--- src/rtl/mul_pkg.sv ---
// Shared types and helpers for the sequential shift-add multiplier.
package mul_pkg;

  typedef enum logic [1:0] {
    IDLE = 2'd0,
    RUN  = 2'd1,
    DONE = 2'd2
  } mul_state_e;

  // Step counter must reach WIDTH-1 and is sized to also hold WIDTH.
  function automatic int cnt_width(input int width);
    return $clog2(width + 1);
  endfunction

endpackage

--- src/rtl/seq_multiplier_twos_abs.sv ---
// Splits an operand into an unsigned magnitude and a sign bit.
module twos_abs #(
  parameter int WIDTH = 8
) (
  input  logic [WIDTH-1:0] value,
  input  logic             signed_mode,
  output logic [WIDTH-1:0] magnitude,
  output logic             sign
);

  // -2^(WIDTH-1) negates to itself, which is exactly its unsigned magnitude.
  assign sign      = signed_mode & value[WIDTH-1];
  assign magnitude = sign ? (~value + WIDTH'(1)) : value;

endmodule

--- src/rtl/seq_multiplier.sv ---
// Radix-2 LSB-first shift-add multiplier, unsigned or two's-complement, WIDTH cycles per product.
module seq_multiplier
  import mul_pkg::*;
#(
  parameter int WIDTH = 8
) (
  input  logic               clk,
  input  logic               rst_n,
  input  logic               start,
  input  logic               signed_mode,
  input  logic [WIDTH-1:0]   a,
  input  logic [WIDTH-1:0]   b,
  output logic               busy,
  output logic               done,
  output logic [2*WIDTH-1:0] p,
  output logic [1:0]         state_dbg
);

  localparam int CW = cnt_width(WIDTH);
  localparam int AW = 2 * WIDTH + 1;

  // Handshake: start is honoured only in IDLE or DONE and latches a, b and
  // signed_mode on that edge; busy covers the WIDTH step cycles, done is a
  // single-cycle pulse on the edge p is loaded, and busy/done never overlap.

  mul_state_e       state;
  logic [AW-1:0]    acc;
  logic [WIDTH-1:0] mcand;
  logic [WIDTH-1:0] mplier;
  logic             neg;
  logic [CW-1:0]    cnt;

  logic [WIDTH-1:0]   mag_a, mag_b;
  logic               sign_a, sign_b;
  logic               accept;
  logic               last_step;
  logic [WIDTH:0]     sum;
  logic [AW-1:0]      acc_next;
  logic [2*WIDTH-1:0] prod;
  logic [2*WIDTH-1:0] p_next;

  twos_abs #(.WIDTH(WIDTH)) u_abs_a (
    .value       (a),
    .signed_mode (signed_mode),
    .magnitude   (mag_a),
    .sign        (sign_a)
  );

  twos_abs #(.WIDTH(WIDTH)) u_abs_b (
    .value       (b),
    .signed_mode (signed_mode),
    .magnitude   (mag_b),
    .sign        (sign_b)
  );

  assign accept    = start && (state == IDLE || state == DONE);
  assign last_step = (state == RUN) && (cnt == CW'(WIDTH - 1));

  // Upper half keeps its carry bit, so the add can never overflow.
  assign sum      = acc[AW-1:WIDTH] + {1'b0, (mplier[0] ? mcand : {WIDTH{1'b0}})};
  assign acc_next = {1'b0, sum, acc[WIDTH-1:1]};
  assign prod     = acc_next[2*WIDTH-1:0];
  assign p_next   = neg ? (~prod + (2*WIDTH)'(1)) : prod;

  assign state_dbg = state;

  always_ff @(posedge clk or negedge rst_n) begin
    if (!rst_n) begin
      state  <= IDLE;
      acc    <= '0;
      mcand  <= '0;
      mplier <= '0;
      neg    <= 1'b0;
      cnt    <= '0;
      busy   <= 1'b0;
      done   <= 1'b0;
      p      <= '0;
    end else begin
      done <= 1'b0;
      if (accept) begin
        mcand  <= mag_a;
        mplier <= mag_b;
        neg    <= sign_a ^ sign_b;
        acc    <= '0;
        cnt    <= '0;
        busy   <= 1'b1;
        state  <= RUN;
      end else begin
        case (state)
          RUN: begin
            acc    <= acc_next;
            mplier <= mplier >> 1;
            cnt    <= cnt + CW'(1);
            if (last_step) begin
              p     <= p_next;
              busy  <= 1'b0;
              done  <= 1'b1;
              state <= DONE;
            end
          end
          DONE:    state <= IDLE;
          default: state <= IDLE;
        endcase
      end
    end
  end

endmodule

--- config.mk ---
export PLATFORM = ihp-sg13g2
export DESIGN_NAME = seq_multiplier
export DESIGN_NICKNAME = d
export VERILOG_FILES = /design/src/rtl/mul_pkg.sv /design/src/rtl/seq_multiplier_twos_abs.sv /design/src/rtl/seq_multiplier.sv
export SDC_FILE = /design/constraint.sdc
export NUM_CORES = 1
export LEC_CHECK = 0
export BUFFER_PORTS_ARGS = -buffer_cell sg13g2_buf_2
export CAP_MARGIN = 10
export CORE_MARGIN = 20
export CORE_UTILIZATION = 26
export CTS_BUF_LIST = sg13g2_buf_4 sg13g2_buf_8 sg13g2_buf_16
export DETAILED_ROUTE_END_ITERATION = 6
export GPL_ROUTABILITY_DRIVEN = 0
export GPL_TIMING_DRIVEN = 0
export PLACE_DENSITY = 0.44
export SKIP_CTS_REPAIR_TIMING = 1
export SLEW_MARGIN = 15
export SYNTH_ARGS = -nofsm -noshare
export SYNTH_HDL_FRONTEND = slang
export SYNTH_HIERARCHICAL = 1
export SYNTH_SLANG_ARGS = --single-unit
--- constraint.sdc ---
create_clock -name clk -period 3.6 [get_ports clk]
set_input_delay 0.72 -clock clk [delete_from_list [all_inputs] [get_ports clk]]
set_output_delay 0.72 -clock clk [all_outputs]
set_load 0.05 [all_outputs]
==> results_dict.tcl, run 1 <==
set metrics [dict create \
    status "finished, final reports clean" \
    fmax_mhz 509 \
    setup_viol 0 \
    die_height_um 191 \
    synth_compound_area_share_pct 13.0 \
    yosysTopAreaCell "dfrbpq_1" \
    syn-instance-count 382 \
    vias 2736 \
    grtUsageTotal_pct 4.47 \
    worst_setup_path_start_kind "flop" \
    critPathBufInv 0 \
    overflow 0 \
    setup-tns-final_ns 0 \
    hold_class "flop to flop" \
    port_buffers 39 \
    critPathSlowestCell "a221oi_1" \
    grt_pass1_wl_um 18400 \
    clk_latency_ns 0.18 \
    postPlaceCellArea_sq_um 6450 \
    synth_area_per_cell_sq_um 15.5 \
    yosysUniqueCellTypes 27 \
    cp_cell_sequence "nand3_1 -> a21o_1 -> a221oi_1 -> nor4_1 -> nor4_2 -> nand4_1 -> or2_1 -> a221oi_1 -> nor3_1" \
    wl_per_cell_um 25.8 \
    drt_wl_total_um 11700 \
    grt_max_degree 9 \
    synth_comb_area_leader "simple AND/OR/NAND/NOR gates" \
    worstPathArrival_ns 2.02 \
    synth_top_area_share_pct 46.3 \
    pre_cts_slack_ns 1.66 \
    initial_core_util_pct 26.7 \
    die_area_sq_um 36500 \
    tightest_slew_ns 0.329 \
    synthMuxAreaShare_pct 3.43 \
    ys_ff_latch 56 \
    dr.pass1.iters 4 \
    hold_viol_final 0 \
    final_net_count 476 \
    yosys-top-cells-area "dfrbpq_1 46%, nand2_1 8.5%, o21ai_1 6.0%, xnor2_1 5.6%, xor2_1 3.7%" \
    cpPeakStageDelay_ns 0.31 \
    synth.yosys.seq_area_share_pct 46.3 \
    diodes 0 \
    drv_slew 0 \
    antenna_found_initial 0 \
    grt_pass1_vias 2918 \
    yosys_warnings 5 \
    cts_tree "done" \
    synth_most_common_cell "nand2_1" \
    cts_sinks 56 \
    coreArea_sq_um 22200 \
    synth_nets 402 \
    place.detailed.hpwl_um 9360 \
    boundaryPins 40 \
    syn_to_final_growth_pct 12.5 \
    synth-simple-area-share_pct 22.9 \
    final_cell_area_sq_um 6660 \
    fin_ws_ns 1.63 \
    synth_xor_area_share_pct 9.31 \
    cp_top_family "simple AND/OR/NAND/NOR gates" \
    synth-main-ff-cell "dfrbpq_1" \
    worstPathMaxFanout 5 \
    ant_nets 0 \
    drv_fanout 0 \
    drc 0 \
    num_rows 39 \
    cts_buffers 9 \
    cp.required_ns 3.66 \
    fin_crit_sh_pct 54.6 \
    final_core_util_pct 30.0 \
    die_width_um 191 \
    path_clk_slew_ns 0.03 \
    relSlewSlack_pct 86.9 \
    power.static_leakage_nw 992 \
    cts_root_buf "buf_8" \
    end_kind "flop" \
    htreeDepth 3 \
    synth_common_cells "69 x nand2_1, 56 x dfrbpq_1, 39 x o21ai_1" \
    ctsLongestPathBuffers 2 \
    fin_worst_skew_ns 0.00381 \
    crit_path_frequent_cell "a221oi_1" \
    crit_type "flop to flop" \
    vias_per_cell 6.03 \
    p_per_area_nw_per_um2 418 \
    tapCellCount 0 \
    final_layout_size_suffix_gt1_share_pct 12.8 \
    synth_area_sq_um 5920 \
    rsz0062_at_grt "false" \
    peakVddDrop_mv 2.98 \
    power_mw 2.79 \
    min_period_ns 1.97 \
    drt_iter0_markers 108 \
    drv_cap 0 \
]
final timing paths:
kind / end / start / slack, ns / cells after the start
worst max register to register: p[15]$_DFFE_PN0P_ / acc[8]$_DFFE_PN0P_ / 1.63 / 9
max in group asynchronous: mplier[0]$_DFFE_PN0P_ / rst_n / 2.05 / 4
min in group asynchronous: p[14]$_DFFE_PN0P_ / rst_n / 0.89 / 2
worst min register to register: p[4]$_DFFE_PN0P_ / p[4]$_DFFE_PN0P_ / 0.28 / 2
worst max-delay path: p[15]$_DFFE_PN0P_ / acc[8]$_DFFE_PN0P_ / 1.63 / 9
worst min-delay path: p[4]$_DFFE_PN0P_ / p[4]$_DFFE_PN0P_ / 0.28 / 2
metal layers:
layer | track usage, % | up-vias | wire length, um
Metal1 | - | 1476 | -
Metal5 | 0 | - | 0
Metal4 | 0 | 0 | 34
Metal3 | 8.08 | 19 | 5960
Metal2 | 10.0 | 1241 | 5700
sequential cells by signal, summed over array words and instances (netlist names):
| signal | cells |
|---|---|
| cnt | 4 |
| neg | 1 |
| busy | 1 |
| mplier | 8 |
| mcand | 8 |
| done | 1 |
| acc | 15 |
| p | 16 |
| state_dbg | 2 |
kinds of logic after synthesis:
| group | after synthesis |
|---|---|
| multiplexers | 11 |
| AO/OA/AOI/OAI | 78 |
| buffers and inverters | 42 |
| XOR/XNOR | 38 |
| AND/OR/NAND/NOR | 157 |
| flip-flops | 56 |
final cells by class:
cell class / instances / area (sq um)
flip-flops and latches: 56 / 2740
plain buffers: 17 / 156
multi-input cells: 284 / 2890
inverters: 25 / 136
clock buffers: 9 / 212
repair buffers: 63 / 528
fillers: 1526 / 15600
per-stage QoR:
step	hold slack (ns)	cells
after floorplan	0.267	382
after global placement	0.274	421
after detailed placement	0.276	445
after CTS	0.285	454
after global routing	0.295	454
final	0.279	454
cell usage in the layout (no fill, tap or decap):
| master | instances |
|---|---|
| nand2_1 | 69 |
| dfrbpq_1 | 56 |
| buf_1 | 39 |
| o21ai_1 | 39 |
| buf_2 | 39 |
| inv_1 | 25 |
| nor2_1 | 24 |
| xnor2_1 | 23 |
| a21oi_1 | 20 |
| xor2_1 | 15 |
| nand2b_1 | 13 |
| buf_8 | 11 |
| and2_1 | 10 |
| mux2_1 | 9 |
| a22oi_1 | 9 |
| a221oi_1 | 7 |
| nor3_1 | 7 |
| or2_1 | 6 |
| nand3_1 | 5 |
| nor4_1 | 5 |
| nor4_2 | 5 |
| nand4_1 | 4 |
| nand3b_1 | 4 |
| a21o_1 | 3 |
| nor2b_1 | 2 |
| or3_1 | 2 |
| mux2_2 | 2 |
| or2_2 | 1 |
power breakdown:
part           total, mW  internal, mW  switching [mW]
logic               1.10         0.442           0.655
registers           1.36          1.21           0.145
clock network      0.334         0.184           0.149
worst reg2reg max path, stage delays in order (launching register included):
cell and delay, ns:
dfrbpq_1 0.23, nand3_1 0.13, a21o_1 0.17, a221oi_1 0.31
nor4_1 0.13, nor4_2 0.29, nand4_1 0.24, or2_1 0.15
a221oi_1 0.13, nor3_1 0.07
(Power assumes the default switching activity.)
==> inputs of run 2 (changes only) <==
- PLACE_DENSITY: 0.44 -> 0.45
- clock period: 3.6 -> 1.72 ns (I/O delays scaled with it)
==> run 2 against run 1 <==
- the flow now finishes with violations (setup timing)
- core utilization is 0.85 points higher
- sequential power is 110% higher
- combinational power up 130%
- non-clock buffer count grew 18
- global-route usage barely moved
- worst hold slack gained 0.00089 ns
- highest routed layer unchanged
==> results_dict.tcl, run 2 (same netlist as run 1, synthesis figures left out) <==
set metrics [dict create \
    dr_wl_metal4_um 64 \
    final_net_count 494 \
    critPathLaunch "acc[9]$_DFFE_PN0P_" \
    postPlaceCellArea_sq_um 6450 \
    internal_power_mw 3.97 \
    reg2reg_from "acc[9]$_DFFE_PN0P_" \
    peakVddDrop_mv 14.3 \
    ant_nets 0 \
    top_register "p" \
    cts_tree "done" \
    fin_crit_sh_pct 103 \
    path_clk_slew_ns 0.03 \
    metal2_length_um 5970 \
    power.share.combinational_pct 41.1 \
    violations "setup timing" \
    fin_worst_skew_ns 0.00398 \
    grt_pass1_vias 2958 \
    dr.pass1.iters 4 \
    reg.largest.list "p x16, acc x15" \
    largest_reg_flops 16 \
    drt_wl_total_um 11900 \
    drv_slew 0 \
    die_width_um 191 \
    diodes 0 \
    hold_class "flop to flop" \
    reg2reg_to "p[15]$_DFFE_PN0P_" \
    holdWs_ns 0.280 \
    setup_viol 1 \
    fmax_mhz 566 \
    drt_iter0_markers 66 \
    port_buffers 39 \
    drv_fanout 0 \
    final_layout_size_suffix_gt1_share_pct 15.9 \
    place.detailed.hpwl_um 9340 \
    vias 2817 \
    overflow 0 \
    crit_type "flop to flop" \
    final_cell_mix "68 x nand2_1, 51 x dfrbpq_1, 50 x buf_1" \
    swShare_pct 34.2 \
    final_cell_area_sq_um 6850 \
    cts_sinks 56 \
    grtUsageTotal_pct 4.44 \
    worstSetupEndpoint "p[15]$_DFFE_PN0P_" \
    wl_per_cell_um 25.3 \
    coreArea_sq_um 22200 \
    num_rows 39 \
    die_height_um 191 \
    clkPwrFrac_pct 11.6 \
    rsz0062_at_grt "true" \
    initial_core_util_pct 26.7 \
    htreeDepth 3 \
    end_kind "flop" \
    rr_worst_depth 10 \
    vias_per_cell 5.97 \
    syn_to_final_growth_pct 15.7 \
    ctsLongestPathBuffers 2 \
    boundaryPins 40 \
    cp.required_ns 1.78 \
    worst_setup_path_start_kind "flop" \
    p_per_area_nw_per_um2 881 \
    p_switching_mw 2.06 \
    hold_viol_final 0 \
    p_seq_share_pct 47.3 \
    drc 0 \
    layout_commonest_cell "nand2_1" \
    min_period_ns 1.77 \
    grt_max_degree 9 \
    r2r_slack_ns -0.05 \
    drv_cap 0 \
    tapCellCount 0 \
    die_area_sq_um 36500 \
    metal3WireLength_um 5900 \
    tightest_slew_ns 0.250 \
    grt_pass1_wl_um 18700 \
    cts_root_buf "buf_8" \
    cts_buffers 9 \
    final_core_util_pct 30.8 \
    worstPathArrival_ns 1.82 \
    status "complete, but fails checks" \
    antenna_found_initial 0 \
    fin_ws_ns -0.0456 \
    worstPathMaxFanout 5 \
    clk_latency_ns 0.18 \
    power.static_leakage_nw 984 \
    relSlewSlack_pct 90.0 \
]
run 2: cell types whose count changed in the layout (fill, tap and decap cells not counted):
cell      previous run  this run
nand2_1             69        68
buf_1               39        50
a21oi_1             20        18
nor4_2               5         7
dfrbpq_1            56        51
nor4_1               5         3
buf_2               39        46
dfrbpq_2             0         5
a21oi_2              0         2
nand2_2              0         1
run 2: worst min path at each step:
stage / start / to / slack (ns) / cells after the start
3_3_place_gp: p[4]$_DFFE_PN0P_ / p[4]$_DFFE_PN0P_ / 0.27 / 2
4_1_cts: p[3]$_DFFE_PN0P_ / p[3]$_DFFE_PN0P_ / 0.29 / 2
5_1_grt: p[14]$_DFFE_PN0P_ / p[14]$_DFFE_PN0P_ / 0.30 / 2
2_1_floorplan: mplier[1]$_DFFE_PN0P_ / mplier[1]$_DFFE_PN0P_ / 0.27 / 2
6_report: p[7]$_DFFE_PN0P_ / p[7]$_DFFE_PN0P_ / 0.28 / 2
3_5_place_dp: p[3]$_DFFE_PN0P_ / p[3]$_DFFE_PN0P_ / 0.28 / 2
run 2: cell type report:
type | count | area, sq um
fillers | 1518 | 15400
clock buffers | 9 | 212
inverters | 25 | 136
multi-input cells | 284 | 2920
plain buffers | 17 | 158
flip-flops and latches | 56 | 2750
repair buffers | 81 | 670
run 2: routing by layer:
| metal | track usage (%) | vias to the layer above | share of wire (%) |
|---|---|---|---|
| Metal1 | - | 1510 | - |
| Metal5 | 0 | - | 0 |
| Metal2 | 10.1 | 1284 | 50 |
| Metal3 | 7.91 | 23 | 49 |
| Metal4 | 0 | 0 | 0.54 |
run 2: power groups by stage:
stage / clock network, mW / logic [mW] / registers (mW)
final: 0.700 / 2.48 / 2.85
after global routing: 0.753 / 2.74 / 2.92
after CTS: 0.718 / 2.33 / 2.85
after detailed placement: 0 / 2.33 / 2.87
after global placement: 0 / 2.22 / 2.87
after floorplan: 0 / 1.42 / 3.09
run 2: worst max-delay path, stage by stage, from the launching register on:
cell	delay, ns
dfrbpq_2	0.22
nand3_1	0.13
a21o_1	0.15
a221oi_1	0.14
buf_2	0.15
nor4_2	0.05
nor4_2	0.23
nand4_1	0.23
or2_1	0.16
a221oi_1	0.13
nor3_1	0.06
run 2: metrics by stage:
stage               setup WS (ns)  TNS, ns  power, mW  instances
floorplan                  0.0968        0       4.51        382
global placement           -0.189   -0.296       5.09        421
detailed placement         -0.217   -0.351       5.20        445
CTS                        -0.228   -0.378       5.90        454
global route               -0.103   -0.131       6.41        472
finish                    -0.0456  -0.0456       6.04        472
